===== src/rtl/writeback_unit.sv =====
// RV32I writeback: load extraction, registered 1-cycle regfile write pulse; WB_BYPASS_EN adds operand bypass.
// ALU result written 1 cycle after accept, loads 1 cycle after mem_rvalid; in_ready low while a load waits.
module writeback_unit #(
  parameter int unsigned MEM_TIMEOUT = 15
) (
  input  logic        clk,
  input  logic        reset,
`ifdef WB_BYPASS_EN
  input  logic [4:0]  rs1_addr,
  input  logic [4:0]  rs2_addr,
  input  logic [31:0] rs1_file_data,
  input  logic [31:0] rs2_file_data,
  output logic [31:0] rs1_data,
  output logic [31:0] rs2_data,
`endif
  input  logic        in_valid,
  output logic        in_ready,
  input  logic [4:0]  in_rd_addr,
  input  logic        in_reg_write,
  input  logic [31:0] in_result,
  input  logic        in_is_load,
  input  logic [2:0]  in_funct3,
  input  logic [1:0]  in_addr_lo,
  input  logic [31:0] mem_rdata,
  input  logic        mem_rvalid,
  output logic [4:0]  rd_addr,
  output logic [31:0] rd_data,
  output logic        reg_write_enable,
  output logic [1:0]  err_code,
  input  logic        err_clear
);

  localparam logic [7:0] TIMEOUT_CNT = 8'(MEM_TIMEOUT);

  typedef enum logic {IDLE, WAIT_MEM} state_t;

  state_t      state, state_nxt;
  logic [7:0]  cnt, cnt_nxt;
  logic [4:0]  ld_rd;
  logic [2:0]  ld_f3;
  logic [1:0]  ld_lo;
  logic        ld_we;
  logic        latch_ld;
  logic [4:0]  rd_addr_nxt;
  logic [31:0] rd_data_nxt;
  logic        we_nxt;
  logic [1:0]  err_new;

  function automatic logic load_bad(input logic [2:0] f3, input logic [1:0] lo);
    case (f3)
      3'b001, 3'b101: load_bad = (lo == 2'd3);
      3'b010:         load_bad = (lo != 2'd0);
      3'b011, 3'b110, 3'b111: load_bad = 1'b1;
      default:        load_bad = 1'b0;
    endcase
  endfunction

  function automatic logic [31:0] extract(input logic [2:0] f3, input logic [1:0] lo,
                                          input logic [31:0] w);
    logic [7:0]  b;
    logic [15:0] h;
    b = w[{lo, 3'b000} +: 8];
    h = lo[1] ? w[31:16] : w[15:0];
    case (f3)
      3'b000:  extract = {{24{b[7]}}, b};
      3'b100:  extract = {24'd0, b};
      3'b001:  extract = {{16{h[15]}}, h};
      3'b101:  extract = {16'd0, h};
      default: extract = w;
    endcase
  endfunction

  assign in_ready = (state == IDLE);

  always_comb begin
    state_nxt   = state;
    cnt_nxt     = cnt;
    rd_addr_nxt = rd_addr;
    rd_data_nxt = rd_data;
    we_nxt      = 1'b0;
    err_new     = 2'b00;
    latch_ld    = 1'b0;
    case (state)
      IDLE: begin
        if (in_valid) begin
          if (!in_is_load) begin
            rd_addr_nxt = in_rd_addr;
            rd_data_nxt = in_result;
            we_nxt      = in_reg_write & (|in_rd_addr);
          end else if (load_bad(in_funct3, in_addr_lo)) begin
            err_new = 2'b10;
          end else begin
            latch_ld  = 1'b1;
            cnt_nxt   = 8'd0;
            state_nxt = WAIT_MEM;
          end
        end
      end
      WAIT_MEM: begin
        // rvalid is checked before the timeout so a last-cycle response still writes
        if (mem_rvalid) begin
          rd_addr_nxt = ld_rd;
          rd_data_nxt = extract(ld_f3, ld_lo, mem_rdata);
          we_nxt      = ld_we & (|ld_rd);
          state_nxt   = IDLE;
        end else if (cnt == TIMEOUT_CNT) begin
          err_new   = 2'b01;
          cnt_nxt   = 8'd0;
          state_nxt = IDLE;
        end else begin
          cnt_nxt = cnt + 8'd1;
        end
      end
      default: state_nxt = IDLE;
    endcase
  end

  always_ff @(posedge clk or posedge reset) begin
    if (reset) begin
      state            <= IDLE;
      cnt              <= 8'd0;
      ld_rd            <= 5'd0;
      ld_f3            <= 3'd0;
      ld_lo            <= 2'd0;
      ld_we            <= 1'b0;
      rd_addr          <= 5'd0;
      rd_data          <= 32'd0;
      reg_write_enable <= 1'b0;
      err_code         <= 2'b00;
    end else begin
      state            <= state_nxt;
      cnt              <= cnt_nxt;
      rd_addr          <= rd_addr_nxt;
      rd_data          <= rd_data_nxt;
      reg_write_enable <= we_nxt;
      if (latch_ld) begin
        ld_rd <= in_rd_addr;
        ld_f3 <= in_funct3;
        ld_lo <= in_addr_lo;
        ld_we <= in_reg_write;
      end
      if (err_clear)
        err_code <= 2'b00;
      else if (err_new != 2'b00)
        err_code <= err_new;
    end
  end

`ifdef WB_BYPASS_EN
  assign rs1_data = (reg_write_enable && rd_addr != 5'd0 && rd_addr == rs1_addr) ? rd_data : rs1_file_data;
  assign rs2_data = (reg_write_enable && rd_addr != 5'd0 && rd_addr == rs2_addr) ? rd_data : rs2_file_data;
`endif

endmodule


===== config.mk =====
export PLATFORM = ihp-sg13g2
export DESIGN_NAME = writeback_unit
export DESIGN_NICKNAME = d
export VERILOG_FILES = /design/src/rtl/writeback_unit.sv
export SDC_FILE = /design/constraint.sdc
export NUM_CORES = 1
export LEC_CHECK = 0
export CORE_MARGIN = 22
export CORE_UTILIZATION = 54
export CTS_BUF_LIST = sg13g2_buf_4 sg13g2_buf_8 sg13g2_buf_16
export CTS_CLUSTER_DIAMETER = 40
export DETAILED_ROUTE_END_ITERATION = 12
export DONT_BUFFER_PORTS = 1
export GPL_TIMING_DRIVEN = 0
export PLACE_DENSITY = 0.79
export SLEW_MARGIN = 20
export SYNTH_ARGS = -nofsm -noshare
export SYNTH_HDL_FRONTEND = slang
export SYNTH_SLANG_ARGS = --single-unit

===== constraint.sdc =====
create_clock -name clk -period 4.06 [get_ports clk]
set_clock_uncertainty 0.1 [all_clocks]
set_input_delay 0.609 -clock clk [delete_from_list [all_inputs] [get_ports clk]]
set_output_delay 0.609 -clock clk [all_outputs]
set_load 0.01 [all_outputs]

===== ihp-sg13g2_excerpts/config.mk =====
# Excerpt of ihp-sg13g2/config.mk
# A value set with ?= is a default, which the design's own settings replace.
export DONT_USE_CELLS += \
sg13g2_lgcp_1 \
sg13g2_sighold \
sg13g2_slgcp_1 \
sg13g2_dfrbp_2
export CORE_MARGIN ?= 17.5
export PLACE_DENSITY ?= 0.65
export MIN_ROUTING_LAYER    ?= Metal2
export MAX_ROUTING_LAYER    ?= Metal5

===== ihp-sg13g2_excerpts/tech.lef =====
# Excerpt of ihp-sg13g2/lef/sg13g2_tech.lef
LAYER Metal1
  TYPE ROUTING ;
  DIRECTION HORIZONTAL ;
  PITCH 0.42 ;
  WIDTH 0.16 ;
END Metal1
LAYER Metal2
  TYPE ROUTING ;
  DIRECTION VERTICAL ;
  PITCH 0.48 ;
  WIDTH 0.20 ;
END Metal2
LAYER Metal3
  TYPE ROUTING ;
  DIRECTION HORIZONTAL ;
  PITCH 0.42 ;
  WIDTH 0.20 ;
END Metal3
LAYER Metal4
  TYPE ROUTING ;
  DIRECTION VERTICAL ;
  PITCH 0.48 ;
  WIDTH 0.20 ;
END Metal4
LAYER Metal5
  TYPE ROUTING ;
  DIRECTION HORIZONTAL ;
  PITCH 0.42 ;
  WIDTH 0.20 ;
END Metal5
# Excerpt of ihp-sg13g2/lef/sg13g2_stdcell.lef
SITE CoreSite
  CLASS CORE ;
  SIZE 0.48 BY 3.78 ;
END CoreSite

===== ihp-sg13g2_excerpts/setRC.tcl =====
# Excerpt of ihp-sg13g2/setRC.tcl
# Resistance in kohm and capacitance in pF, per um of wire. Final timing uses extracted values instead.
set_layer_rc -layer Metal2 -resistance 2.53519E-03 -capacitance 1.69121E-04
set_layer_rc -layer Metal3 -resistance 1.54329E-03 -capacitance 1.82832E-04
set_layer_rc -layer Metal4 -resistance 6.31424E-04 -capacitance 1.66454E-04
set_layer_rc -layer Metal5 -resistance 6.84051E-04 -capacitance 8.57431E-05
set_wire_rc -signal -resistance 2.07259E-03 -capacitance 1.73072E-04
set_wire_rc -clock -resistance 2.48603E-03 -capacitance 1.44812E-04

===== ihp-sg13g2_excerpts/cells.lib =====
/* Parts of the Liberty data used for synthesis and timing (excerpt, values as in the source).
   Cells: for some kinds of gate, the type with the most total area after synthesis of run 1. Some
   cells of the worst setup path after layout of run 1 are included. Delay tables are given for some
   arcs of that path. Everything else is left out. */
/* ihp-sg13g2/lib/sg13g2_stdcell_typ_1p20V_25C.lib */
library (sg13g2_stdcell_typ_1p20V_25C) {
  delay_model : table_lookup;
  capacitive_load_unit (1,pf);
  leakage_power_unit : "1pW";
  time_unit : "1ns";
  voltage_unit : "1V";
  nom_temperature : 25;
  nom_voltage : 1.2;
  operating_conditions (sg13g2_stdcell_typ_1p20V_25C) {
    process : 1;
    temperature : 25;
    voltage : 1.2;
  }
  lu_table_template (TIMING_DELAY_7x7ds1) {
    variable_1 : input_net_transition;
    variable_2 : total_output_net_capacitance;
  }
  cell (sg13g2_a21oi_1) {
    area : 9.072;
    cell_leakage_power : 114.477;
    pin (Y) {
      direction : "output";
      function : "!((A1*A2)+B1)";
    }
    pin (A1) {
      direction : "input";
      capacitance : 0.00301392;
    }
    pin (A2) {
      direction : "input";
      capacitance : 0.00304949;
    }
    pin (B1) {
      direction : "input";
      capacitance : 0.00287829;
    }
  }
  cell (sg13g2_buf_1) {
    area : 7.2576;
    pin (X) {
      direction : "output";
      function : "A";
      timing () {
        related_pin : "A";
        timing_sense : positive_unate;
        timing_type : combinational;
        cell_rise (TIMING_DELAY_7x7ds1) {
          index_1 ("0.0186, 0.0966, 0.174, 0.3294, 0.6408, 1.263, 2.5074");
          index_2 ("0.001, 0.0234, 0.039, 0.0648, 0.108, 0.18, 0.3");
          values ( \
            "0.0497009, 0.115315, 0.158891, 0.230819, 0.350969, 0.551218, 0.884669", \
            "0.0829743, 0.149228, 0.192875, 0.26469, 0.385024, 0.585176, 0.91895", \
            "0.103788, 0.170779, 0.214343, 0.286279, 0.406452, 0.606907, 0.940268", \
            "0.132908, 0.202704, 0.246186, 0.317797, 0.437829, 0.63809, 0.971759", \
            "0.172056, 0.249008, 0.292117, 0.363637, 0.483223, 0.683356, 1.01661", \
            "0.224761, 0.315172, 0.358203, 0.429152, 0.5489, 0.747993, 1.08054", \
            "0.295565, 0.406667, 0.45348, 0.525325, 0.64542, 0.845755, 1.1786" \
          );
        }
      }
    }
    pin (A) {
      direction : "input";
      capacitance : 0.00226339;
    }
  }
  cell (sg13g2_dfrbpq_1) {
    area : 48.9888;
    cell_leakage_power : 510.516;
    pin (Q) {
      direction : "output";
      function : "IQ";
      timing () {
        related_pin : "CLK";
        timing_sense : non_unate;
        timing_type : rising_edge;
        cell_fall (TIMING_DELAY_7x7ds1) {
          index_1 ("0.0186, 0.0966, 0.174, 0.3294, 0.6408, 1.263, 2.5074");
          index_2 ("0.001, 0.0234, 0.039, 0.0648, 0.108, 0.18, 0.3");
          values ( \
            "0.154285, 0.209118, 0.243731, 0.300859, 0.396453, 0.555453, 0.820278", \
            "0.191894, 0.246853, 0.281603, 0.338701, 0.434144, 0.593605, 0.857955", \
            "0.217177, 0.272107, 0.306819, 0.363899, 0.459339, 0.618299, 0.883161", \
            "0.253708, 0.308658, 0.343414, 0.400468, 0.495945, 0.654813, 0.919667", \
            "0.304544, 0.359502, 0.394272, 0.451322, 0.546755, 0.705678, 0.97054", \
            "0.373717, 0.428682, 0.463415, 0.520528, 0.615938, 0.774976, 1.03977", \
            "0.460282, 0.51517, 0.549932, 0.607023, 0.702482, 0.861511, 1.12629" \
          );
        }
      }
    }
    pin (CLK) {
      direction : "input";
      capacitance : 0.00276968;
    }
    pin (D) {
      direction : "input";
      capacitance : 0.00141962;
    }
    pin (RESET_B) {
      direction : "input";
      capacitance : 0.00508666;
    }
    ff (IQ,IQN) {
      clear : "RESET_B'";
      clocked_on : "CLK";
      next_state : "D";
    }
  }
  cell (sg13g2_inv_1) {
    area : 5.4432;
    pin (Y) {
      direction : "output";
      function : "!(A)";
      timing () {
        related_pin : "A";
        timing_sense : negative_unate;
        timing_type : combinational;
        cell_rise (TIMING_DELAY_7x7ds1) {
          index_1 ("0.0186, 0.0966, 0.174, 0.3294, 0.6408, 1.263, 2.5074");
          index_2 ("0.001, 0.0234, 0.039, 0.0648, 0.108, 0.18, 0.3");
          values ( \
            "0.0205647, 0.0848969, 0.128137, 0.199515, 0.318905, 0.518173, 0.849492", \
            "0.0398334, 0.127379, 0.172342, 0.243951, 0.363448, 0.563548, 0.894211", \
            "0.0494593, 0.16103, 0.211237, 0.285953, 0.405855, 0.604919, 0.93662", \
            "0.06145, 0.213087, 0.276414, 0.363301, 0.491278, 0.693125, 1.02497", \
            "0.0755205, 0.288689, 0.374069, 0.487653, 0.64212, 0.86334, 1.20383", \
            "0.0904964, 0.386189, 0.508826, 0.663145, 0.869187, 1.1435, 1.52963", \
            "0.103076, 0.507299, 0.680755, 0.904929, 1.19043, 1.56201, 2.05537" \
          );
        }
      }
    }
    pin (A) {
      direction : "input";
      capacitance : 0.00286745;
    }
  }
  cell (sg13g2_o21ai_1) {
    area : 9.072;
    cell_leakage_power : 126.64;
    pin (Y) {
      direction : "output";
      function : "!((A1+A2)*B1)";
    }
    pin (A1) {
      direction : "input";
      capacitance : 0.00337155;
    }
    pin (A2) {
      direction : "input";
      capacitance : 0.0033406;
    }
    pin (B1) {
      direction : "input";
      capacitance : 0.00320963;
    }
  }
}

== Cells and area after synthesis of run 1, for the excerpt's cell types ==
{| class="wikitable"
|+ Instances and area
! library cell !! count !! total area (um^2)
|-
| dfrbpq_1 || 60 || 2939.3
|-
| a21oi_1 || 61 || 553.4
|-
| o21ai_1 || 40 || 362.9
|-
| buf_1 || 19 || 137.9
|-
| inv_1 || 13 || 70.8
|-
| other types (23) || 204 || 2122.5
|-
| total || 397 || 6186.8
|}

== Cell delays on the worst setup path of the routed design of run 1 ==
Extracted parasitics: loads include the wires, and delays are computed at the effective capacitance, not at the whole load.

* Kind: register -> output
* Clock arrival at the launching flip-flop: 0.4550 ns

{| class="wikitable"
|+ Arcs
! library cell !! pins !! edge in and out !! wire delay to the input (ns) !! input transition (ns) !! output load (pF) !! cell delay (ns)
|-
| dfrbpq_1 || CLK to Q || rise to fall || 0.0000 || 0.0337 || 0.0175 || 0.2020
|-
| inv_1 || A to Y || fall to rise || 0.0001 || 0.0616 || 0.0264 || 0.1167
|-
| buf_1 || A to X || rise to rise || 0.0004 || 0.1154 || 0.0095 || 0.1131
|-
| buf_1 || A to X || rise to rise || 0.0000 || 0.0495 || 0.0204 || 0.1198
|-
| buf_1 || A to X || rise to rise || 0.0001 || 0.0908 || 0.0546 || 0.2327
|}

* Data arrival time: 1.2421 ns
* Data required time: 3.3510 ns
* Slack: 2.1089 ns

==> reports/summary.txt, run 1 <==
DETAILED ROUTING
----------------------------------------------------------------------------------------------------
Number of optimization iterations in the first detailed-route pass                                 4
Residual DRC count                                                                                 0
Routed length on Metal4                                                                       795 um
Via total after detailed routing                                                                3195
Highest routing layer actually used                                                           Metal4
Detail-routed via count per cell                                                               7.037
Number of antenna-violating nets in the routed design                                              0
DRT iter0 DRCs                                                                                   202
Total length of routed wires                                                                16200 um
Post-route Metal2 wirelength                                                                 8192 um
Amount of wire on Metal3 after detailed routing                                              7212 um
Average wire per standard cell                                                              35.68 um

CLOCK NETWORK
----------------------------------------------------------------------------------------------------
Clock tree sinks                                                                                  60
H-Tree Depth                                                                                       4
Quantity of hold-fixing buffers added after cts                                                    0
Clock-pin slew reported for the worst setup and hold paths after clock tree synthesis        0.03 ns
Cell chosen for the clock root                                                                 buf_4
Clock tree from TritonCTS                                                                      built
Clock latency on the worst-skew pair                                                         0.46 ns
Deepest clock path buffer count                                                                    2
TritonCTS buffer count                                                                            17
Post-CTS Resized                                                                                   0
Setup bufs post-CTS                                                                                0

FLOW RUN
----------------------------------------------------------------------------------------------------
Max-cap viol count                                                                                 0

GLOBAL ROUTE
----------------------------------------------------------------------------------------------------
Number of global-route vias before repair                                                       3060
Antenna violations before repair                                                                   0
Pin count of the biggest net entering global routing                                              17
Total gr overflow                                                                                  0
First-pass GRT wire length                                                                  23120 um
Combined global-route utilization of all metal layers                                         9.713%

POWER AND IR DROP
----------------------------------------------------------------------------------------------------
Peak supply drop                                                                            3.665 mV
PwrDens                                                                                 305.5 nW/um2
Leak pwr                                                                                    305.7 nW

LAYOUT
----------------------------------------------------------------------------------------------------
Leading cell types in the layout, fill and taps excluded                                61 x a21oi_1, 60 x dfrbpq_1, 55 x buf_1
Final design instance area without fill                                                     7210 um2
Layout overhead on the synthesized area                                                       16.54%
Fraction of final layout cells sized beyond drive strength 1                                  6.608%
Most frequent standard cell in the layout excluding fill and tap cells                       a21oi_1
Nets                                                                                             533
Diodes inserted                                                                                    0

STA
----------------------------------------------------------------------------------------------------
Tcrit/Tclk final                                                                              48.06%
Final setup violation count                                                                        0
Worst relative slew slack                                                                     86.41%
Maximum operating frequency                                                                512.5 MHz
Transition time at the pin with the least slew margin                                      0.3407 ns
Number of max-fanout violations in the final report                                                1
Unrepaired setup endpoints after global routing                                                false
Count of pins over their slew limit                                                                0
Post-layout minimum cycle time                                                              1.951 ns
Total negative slack                                                                            0 ns
Number of hold violations in the final report                                                      0

FLOORPLAN
----------------------------------------------------------------------------------------------------
Number of placement rows                                                                          28
Num tapcells                                                                                       0
Die Wd                                                                                      151.0 um
Core area                                                                                  11280 um2
Area enclosed by the die boundary                                                          22810 um2
Top-level port count                                                                             122
Die Span Y                                                                                  151.0 um
Initial core utilization                                                                      54.86%

LOGIC SYNTHESIS
----------------------------------------------------------------------------------------------------
Sequential fraction of the synthesis area                                                     47.51%
Count of distinct cell types in the synthesized netlist                                           28
Yosys top cell by area                                                                      dfrbpq_1
Number of warnings issued by yosys                                                                 1
Yosys top cell area share                                                                     47.51%
Post-synthesis area per instance                                                           15.58 um2
Synth Register Bits                                                                               60
Post-synthesis instance area                                                                6187 um2
Leading post-synthesis cells by cell area                                               dfrbpq_1 48%, a21oi_1 8.9%, o21ai_1 5.9%
Number of instances in the synthesized netlist                                                   397
Post-synth net total                                                                             478

CRITICAL PATH
----------------------------------------------------------------------------------------------------
Logic depth of the worst register-to-register path                                                 8
Class of the most critical setup path                                                   flop to output pin
Startpoint class of the critical path                                                           flop
Peak fanout along the critical path                                                                8
Critical Path RT                                                                             3.35 ns
Worst Setup End Kind                                                                      output pin
Arrival time at the worst endpoint                                                           1.24 ns

PLACED DESIGN
----------------------------------------------------------------------------------------------------
Detailed-placement wirelength estimate                                                      13130 um
Final weighted congestion in routability-driven placement                                     0.5345
Placed instance area                                                                        6448 um2
Number of port buffers                                                                             0

OUTCOME
----------------------------------------------------------------------------------------------------
Result of the run                                                                       complete, but fails checks
Violations in the final reports                                                         max-fanout violations

MIN PATH
----------------------------------------------------------------------------------------------------
Hold depth                                                                                         1
Hold WC Path Type                                                                       input port to flop

-- where the power goes --
part | internal, mW | switching [mW]
combinational | 0.137 | 0.172
sequential | 0.976 | 0.0925
clock | 0.605 | 0.220
-- cells in the mapped netlist, drive strengths merged --
cell type	instances
a21o	16
nor2b	26
a22oi	9
a221oi	12
o21ai	40
nand3	12
xor2	6
buf	29
nand3b	2
or2	4
nand4	3
a21oi	61
or3	1
nand2b	10
nand2	43
mux2	13
nor2	15
nor3	7
inv	13
dfrbpq	60
nor4	6
and2	9
-- registers in the layout, summed over array words and instances (netlist names) --
register          flops
ld_f3                 3
cnt                   8
state                 1
reg_write_enable      1
rd_addr               5
ld_we                 1
err_code              2
ld_lo                 2
ld_rd                 5
rd_data              32
-- layer usage --
layer | vias to the layer above | global-route usage, %
Metal2 | 1498 | 24.20
Metal4 | 0 | 0.4589
Metal5 | - | 0
Metal3 | 139 | 15.33
Metal1 | 1558 | -
-- logic make-up after synthesis --
family                 after synthesis  share of synthesized area [%]
AND/OR/NAND/NOR                    138                          19.27
AO/OA/AOI/OAI                      138                          22.49
buffers and inverters               42                          5.484
XOR/XNOR                             6                          1.408
flip-flops                          60                          47.51
multiplexers                        13                          3.842
-- worst max-delay path, stage by stage (launching register included) --
cell	delay, ns
dfrbpq_1	0.20
inv_1	0.12
buf_1	0.11
buf_1	0.12
buf_1	0.23
-- layout make-up --
| cell class | instances | area, um2 |
|---|---|---|
| Clock buffer | 17 | 740.3 |
| Inverter | 13 | 70.76 |
| Timing Repair Buffer | 36 | 261.3 |
| Fill cell | 552 | 4068 |
| Sequential cell | 60 | 2939 |
| Multi-Input combinational cell | 295 | 2908 |
| Buffer | 29 | 268.5 |
| Clock inverter | 4 | 21.77 |
-- worst paths after layout --
kind	startpoint	end	slack [ns]
min in group asynchronous	reset	rd_data[2]	0.38
max in group asynchronous	reset	rd_data[1]	2.90
worst min-delay path	err_clear	err_code[0]	0.09
worst max register to register	state	rd_data[13]	2.43
worst max-delay path	state	in_ready	2.11
worst min register to register	ld_we	reg_write_enable	0.19
-- through the flow --
step	hold slack [ns]	power (mW)	std cells	setup WS (ns)	utilization [%]
after detailed placement	0.1904	1.381	433	1.997	57.18
after global routing	0.04946	2.284	454	2.020	63.93
final	0.09441	2.203	454	2.109	63.93
after floorplan	0.1703	1.277	397	2.091	-
after CTS	0.08941	2.211	454	2.101	63.93
after global placement	0.1828	1.352	397	1.754	54.86
No activity file was read; power rests on OpenSTA's default activity.
==> inputs of run 2 (changes only) <==
Clock period 4.06 ns to 1.8 ns, I/O delays scaled along.
==> run 2 against run 1 <==
The run ends with negative hold slack, max-fanout violations unresolved. Flip-flop and latch count did not move. Non-clock buffer count rose by 85. Wire length rose by 16%. Largest power group unchanged. Design area rose by 20%. Largest cell class unchanged. Core utilization rose by 13 points. Global-route usage rose by 1.4 points. First-iteration DRC count rose by 80%. Clock-buffer cell count did not move.
==> reports/summary.txt, run 2 (synthesis gave the netlist of run 1 again) <==
OUTCOME
----------------------------------------------------------------------------------------------------
Result of the run                                                                       complete, but fails checks
Violations in the final reports                                                         negative hold slack, max-fanout violations

CLOCK NETWORK
----------------------------------------------------------------------------------------------------
TritonCTS buffer count                                                                            17
H-Tree Depth                                                                                       4
Cell chosen for the clock root                                                                 buf_4
Deepest clock path buffer count                                                                    2
Setup bufs post-CTS                                                                                0
Clock-pin slew reported for the worst setup and hold paths after clock tree synthesis        0.03 ns
Clock latency on the worst-skew pair                                                         0.46 ns
Clock tree sinks                                                                                  60
Clock tree from TritonCTS                                                                      built

FLOW RUN
----------------------------------------------------------------------------------------------------
Max-cap viol count                                                                                 0

GLOBAL ROUTE
----------------------------------------------------------------------------------------------------
Total gr overflow                                                                                  0
Number of global-route vias before repair                                                       3487
Combined global-route utilization of all metal layers                                         11.16%
Antenna violations before repair                                                                   0
Pin count of the biggest net entering global routing                                              17
First-pass GRT wire length                                                                  26730 um

CRITICAL PATH
----------------------------------------------------------------------------------------------------
Cell with the biggest individual delay on the critical path                             dlygate4sd3_1
Startpoint class of the critical path                                                           flop
Critical Path RT                                                                             2.04 ns
Worst Setup End Kind                                                                            flop
Crit path cell chain                                                                    nor2b_1, o21ai_1, nand2b_1, nand3_1, a22oi_1, dlygate4sd3_1
Peak fanout along the critical path                                                                7
Worst path max stage delay                                                                   0.42 ns
Arrival time at the worst endpoint                                                           1.99 ns
Class of the most critical setup path                                                   flop to flop
Top delay family on crit path                                                           simple AND/OR/NAND/NOR gates
Buffer and inverter count on the worst path                                                        1

FLOORPLAN
----------------------------------------------------------------------------------------------------
Core area                                                                                  11280 um2
Num tapcells                                                                                       0
Top-level port count                                                                             122
Number of placement rows                                                                          28
Initial core utilization                                                                      54.86%
Die Span Y                                                                                  151.0 um
Area enclosed by the die boundary                                                          22810 um2
Die Wd                                                                                      151.0 um

PLACED DESIGN
----------------------------------------------------------------------------------------------------
Number of port buffers                                                                             0
Placed instance area                                                                        6448 um2
Final weighted congestion in routability-driven placement                                     0.5345
Detailed-placement wirelength estimate                                                      13130 um

STA
----------------------------------------------------------------------------------------------------
Worst relative slew slack                                                                     86.32%
Final Hold Slack                                                                        -0.002393 ns
Post-layout minimum cycle time                                                              1.756 ns
Count of pins over their slew limit                                                                0
Final setup violation count                                                                        0
Maximum operating frequency                                                                569.6 MHz
Unrepaired setup endpoints after global routing                                                false
Number of hold violations in the final report                                                      2
Number of max-fanout violations in the final report                                                1
Tcrit/Tclk final                                                                              97.54%
Transition time at the pin with the least slew margin                                      0.3430 ns
Total negative slack                                                                            0 ns

POWER AND IR DROP
----------------------------------------------------------------------------------------------------
Power, Total                                                                                5.204 mW
PwrDens                                                                                 602.8 nW/um2
Peak supply drop                                                                            6.074 mV
Leak pwr                                                                                    253.5 nW

DETAILED ROUTING
----------------------------------------------------------------------------------------------------
Total length of routed wires                                                                18760 um
Routed length on Metal4                                                                      1531 um
Number of antenna-violating nets in the routed design                                              0
Amount of wire on Metal3 after detailed routing                                              7963 um
DRT iter0 DRCs                                                                                   363
Via total after detailed routing                                                                3763
Post-route Metal2 wirelength                                                                 9238 um
Detail-routed via count per cell                                                               6.981
Residual DRC count                                                                                 0
Average wire per standard cell                                                              34.80 um
Number of optimization iterations in the first detailed-route pass                                 5

LAYOUT
----------------------------------------------------------------------------------------------------
Share of the core filled with cells                                                           76.54%
Largest registers ranked by flip-flop count                                             rd_data (32), cnt (8)
Diodes inserted                                                                                    0
Nets                                                                                             618
Leading cell types in the layout, fill and taps excluded                                85 x dlygate4sd3_1, 61 x a21oi_1, 60 x dfrbpq_1
Fraction of final layout cells sized beyond drive strength 1                                  8.163%
Layout overhead on the synthesized area                                                       39.53%
Final design instance area without fill                                                     8633 um2
Register containing the most flip-flops in the final layout                                  rd_data
Most frequent standard cell in the layout excluding fill and tap cells                  dlygate4sd3_1
Largest register FFs                                                                              32

MIN PATH
----------------------------------------------------------------------------------------------------
Hold WC Path Type                                                                       input port to flop

-- run 2: changes by cell type in the layout (fill, tap and decap cells not counted), sizes merged --
cell         delta
dlygate4sd3    +85
-- run 2: final timing paths --
path | depth (start not counted) | start | to | slack [ns]
max in group asynchronous | 4 | reset | rd_data[1] | 0.99
max reg2reg | 6 | ld_lo[0] | rd_data[0] | 0.04
max | 6 | ld_lo[0] | rd_data[0] | 0.04
min | 3 | mem_rdata[29] | rd_data[13] | -0.002
min reg2reg | 2 | ld_we | reg_write_enable | 0.20
min in group asynchronous | 2 | reset | rd_data[2] | 0.03
-- run 2: worst reg2reg max path: cells and delay by family (launching register included) --
kind,cells,stage delay (ns)
AND/OR/NAND/NOR,3,0.52
buffers and inverters,1,0.42
AO/OA/AOI/OAI,2,0.35
flip-flops,1,0.23
-- run 2: area by class of cell --
class / count / area, um2
Buffer: 29 / 268.5
Fill cell: 431 / 2645
Clock inverter: 4 / 21.77
Inverter: 13 / 70.76
Sequential cell: 60 / 2939
Timing Repair Buffer: 121 / 1677
Clock buffer: 17 / 740.3
Multi-Input combinational cell: 295 / 2916
-- run 2: where the power goes --
part           total, mW  switching (mW)  internal, mW
logic              0.921           0.439         0.482
clock network       1.86           0.500          1.36
registers           2.42           0.216          2.20
-- run 2: per-stage QoR --
stage          cells  setup WS, ns
2_1_floorplan    397        0.1695
3_3_place_gp     397       -0.1674
3_5_place_dp     433       0.07620
4_1_cts          537      0.008762
5_1_grt          539       0.01085
6_report         539       0.04427
-- run 2: layer usage --
layer	share of wire (%)	track usage [%]
Metal5	0.14	0
Metal4	8.2	1.022
Metal3	42	16.40
Metal2	49	28.91
-- run 2: what timing repair did --
item	4_1_cts	5_1_grt
hold buffers	83	2
endpoints found under the setup margin	0	14
gates resized for setup	0	15
endpoints found under the hold margin	59	2
==> inputs of run 3 (changes only) <==
Settings changed: CELL_PAD_IN_SITES_DETAIL_PLACEMENT set to 1, CELL_PAD_IN_SITES_GLOBAL_PLACEMENT set to 1, CORE_UTILIZATION 54 to 48, PLACE_DENSITY 0.79 to 0.89.
==> run 3 against run 2 <==
The flow finishes with violations (max-fanout violations). Largest power group unchanged. Core utilization fell by 8.1 points. Setup slack got worse by 0.0013 ns. Design area fell by 1.5%. Wire length rose by 25%. Hold slack improved by 0.030 ns. Combinational power rose by 3.6%. Largest cell class unchanged. Clock-buffer cell count did not move. Sequential share of layout area rose by 0.52 points. Maximum frequency barely moved. Die area rose by 8.8%. Highest routed layer unchanged. Sequential power barely moved. Critical endpoint is now rd_data[8].
==> reports/summary.txt, run 3 (synthesis gave the netlist of run 1 again) <==
OUTCOME
----------------------------------------------------------------------------------------------------
Violations in the final reports                                                         max-fanout violations
Result of the run                                                                       complete, but fails checks

GLOBAL ROUTE
----------------------------------------------------------------------------------------------------
Combined global-route utilization of all metal layers                                         12.88%
Total gr overflow                                                                                  0
Pin count of the biggest net entering global routing                                              17
Number of global-route vias before repair                                                       4028
Metal3 track demand over resource in global routing                                           16.83%
Antenna violations before repair                                                                   0
Metal2 capacity usage during global routing                                                   34.63%
Busiest metal layer after global routing                                                      Metal2
First-pass GRT wire length                                                                  33600 um
Metal4 demand-to-capacity share in global routing                                             2.647%

LAYOUT
----------------------------------------------------------------------------------------------------
Most frequent standard cell in the layout excluding fill and tap cells                  dlygate4sd3_1
Largest register FFs                                                                              32
Leading cell types in the layout, fill and taps excluded                                77 x dlygate4sd3_1, 61 x a21oi_1, 60 x dfrbpq_1
Layout overhead on the synthesized area                                                       37.45%
Final design instance area without fill                                                     8504 um2
Diodes inserted                                                                                    0
Register containing the most flip-flops in the final layout                                  rd_data
Largest registers ranked by flip-flop count                                             rd_data (32), cnt (8)
Nets                                                                                             610
Fraction of final layout cells sized beyond drive strength 1                                  7.533%
Filler cells                                                                                     758

FLOORPLAN
----------------------------------------------------------------------------------------------------
Num tapcells                                                                                       0
Core area                                                                                  12420 um2
Top-level port count                                                                             122
Initial core utilization                                                                      49.82%
Die Wd                                                                                      157.5 um
Die Span Y                                                                                  157.5 um
Number of placement rows                                                                          29
Area enclosed by the die boundary                                                          24820 um2

DETAILED ROUTING
----------------------------------------------------------------------------------------------------
Total length of routed wires                                                                23360 um
Number of optimization iterations in the first detailed-route pass                                 4
Via total after detailed routing                                                                3956
Post-route Metal2 wirelength                                                                12040 um
Amount of wire on Metal3 after detailed routing                                              8899 um
DRT iter0 DRCs                                                                                   397
Detail-routed via count per cell                                                               7.450
Routed length on Metal4                                                                      2367 um
Residual DRC count                                                                                 0
Number of antenna-violating nets in the routed design                                              0
Average wire per standard cell                                                              44.00 um

CLOCK NETWORK
----------------------------------------------------------------------------------------------------
Deepest clock path buffer count                                                                    2
Clock tree from TritonCTS                                                                      built
Cell chosen for the clock root                                                                 buf_4
Clock tree sinks                                                                                  60
Setup bufs post-CTS                                                                                0
Clock latency on the worst-skew pair                                                         0.46 ns
H-Tree Depth                                                                                       4
Clock-pin slew reported for the worst setup and hold paths after clock tree synthesis        0.04 ns
TritonCTS buffer count                                                                            17

CRITICAL PATH
----------------------------------------------------------------------------------------------------
Worst path max stage delay                                                                   0.40 ns
Class of the most critical setup path                                                   flop to flop
Cell with the most instances on the worst path                                                 buf_4
Arrival time at the worst endpoint                                                           2.00 ns
Critical Path RT                                                                             2.04 ns
Top delay family on crit path                                                           buffers and inverters
Startpoint class of the critical path                                                           flop
Peak fanout along the critical path                                                                8
Crit path cell chain                                                                    buf_1, buf_4, nor3_1, a21o_1, buf_4, buf_4, a221oi_1, o21ai_1, dlygate4sd3_1
Worst Setup SP                                                                              ld_f3[1]
Logic depth of the worst register-to-register path                                                 9
Worst Setup End Kind                                                                            flop
Worst r2r src                                                                               ld_f3[1]
Critical path depth in cells                                                                       9
Worst flop-to-flop path endpoint                                                          rd_data[8]
Critical Path End                                                                         rd_data[8]
Cell with the biggest individual delay on the critical path                             dlygate4sd3_1
Buffer and inverter count on the worst path                                                        5
Setup slack of the worst register-to-register path                                           0.04 ns

STA
----------------------------------------------------------------------------------------------------
Number of max-fanout violations in the final report                                                1
Count of pins over their slew limit                                                                0
Number of hold violations in the final report                                                      0
Tcrit/Tclk final                                                                              97.61%
Maximum operating frequency                                                                569.2 MHz
Unrepaired setup endpoints after global routing                                                false
Transition time at the pin with the least slew margin                                      0.3777 ns
Post-layout minimum cycle time                                                              1.757 ns
Worst relative slew slack                                                                     84.94%
Final setup violation count                                                                        0

PLACED DESIGN
----------------------------------------------------------------------------------------------------
Placed instance area                                                                        6448 um2
Number of port buffers                                                                             0
Final weighted congestion in routability-driven placement                                     0.5353
Detailed-placement wirelength estimate                                                      14780 um

POWER AND IR DROP
----------------------------------------------------------------------------------------------------
NetSw                                                                                       1.295 mW
PwrDens                                                                                 621.8 nW/um2
Internal power component                                                                    3.993 mW
Sequential share of power                                                                      46.0%
Peak supply drop                                                                            11.52 mV
Clock network fraction of total power                                                          35.9%
Leak pwr                                                                                    262.2 nW
Comb pwr share                                                                                 18.0%
Power, Total                                                                                5.288 mW
Switching power as a share of total power                                                     24.48%

MIN PATH
----------------------------------------------------------------------------------------------------
Hold WC Path Type                                                                       input port to flop

FLOW RUN
----------------------------------------------------------------------------------------------------
Max-cap viol count                                                                                 0

[run 3: changes by cell type in the layout (fill, tap and decap cells not counted)]
cell	delta
dlygate4sd3_1	-8
buf_2	-5
buf_1	+3
buf_4	+2
nor2b_1	+1
nor2b_2	-1
[run 3: area by class of cell]
cell class / instances / area (um2) / share of cell area, %
Sequential cell: 60 / 2939 / 34.56
Multi-Input combinational cell: 295 / 2912 / 34.24
Buffer: 29 / 268.5 / 3.158
Clock buffer: 17 / 740.3 / 8.705
Inverter: 13 / 70.76 / 0.8321
Clock inverter: 4 / 21.77 / 0.2560
Timing Repair Buffer: 113 / 1551 / 18.24
[run 3: layer usage]
layer / share of wire, % / vias up
Metal1: - / 1717
Metal2: 52 / 1957
Metal3: 38 / 267
Metal4: 10 / 15
Metal5: 0.23 / -
[run 3: worst reg2reg max path, stage delays in order (launching register included)]
cell	delay (ns)
dfrbpq_1	0.19
buf_1	0.12
buf_4	0.12
nor3_1	0.15
a21o_1	0.15
buf_4	0.10
buf_4	0.12
a221oi_1	0.06
o21ai_1	0.13
dlygate4sd3_1	0.40
[run 3: worst min path at each step]
stage                                  end     startpoint  cells past startpoint
final                          rd_data[10]  mem_rdata[26]                      3
after detailed placement  reg_write_enable          ld_we                      2
after global placement    reg_write_enable          ld_we                      2
after global routing           rd_data[10]  mem_rdata[26]                      3
after floorplan           reg_write_enable          ld_we                      2
after CTS                       rd_data[3]  mem_rdata[27]                      4
[run 3: per-stage QoR]
| stage | TNS, ns | hold WS, ns | std cells | setup slack, ns | util (%) |
|---|---|---|---|---|---|
| 6_report | 0 | 0.02742 | 531 | 0.04302 | 68.48 |
| 5_1_grt | 0 | 0.01703 | 531 | 0.004709 | 68.48 |
| 4_1_cts | 0 | 0.002744 | 531 | 0.01336 | 68.19 |
| 3_5_place_dp | 0 | 0.1848 | 433 | 0.01232 | 51.93 |
| 3_3_place_gp | -10.25 | 0.1798 | 397 | -0.1878 | 49.82 |
| 2_1_floorplan | 0 | 0.1703 | 397 | 0.1695 | - |
[run 3: what timing repair did]
action                     CTS  global route
setup endpoints to repair    0            12
hold endpoints to repair    59             0
resized for setup            0            13
hold buffers                77             0
[run 3: power groups by stage]
stage / registers, mW / logic (mW) / clock network [mW]
3_3_place_gp: 2.43 / 0.634 / 0
4_1_cts: 2.42 / 0.865 / 1.88
5_1_grt: 2.46 / 1.01 / 1.97
3_5_place_dp: 2.44 / 0.713 / 0
6_report: 2.43 / 0.954 / 1.90
2_1_floorplan: 2.36 / 0.518 / 0
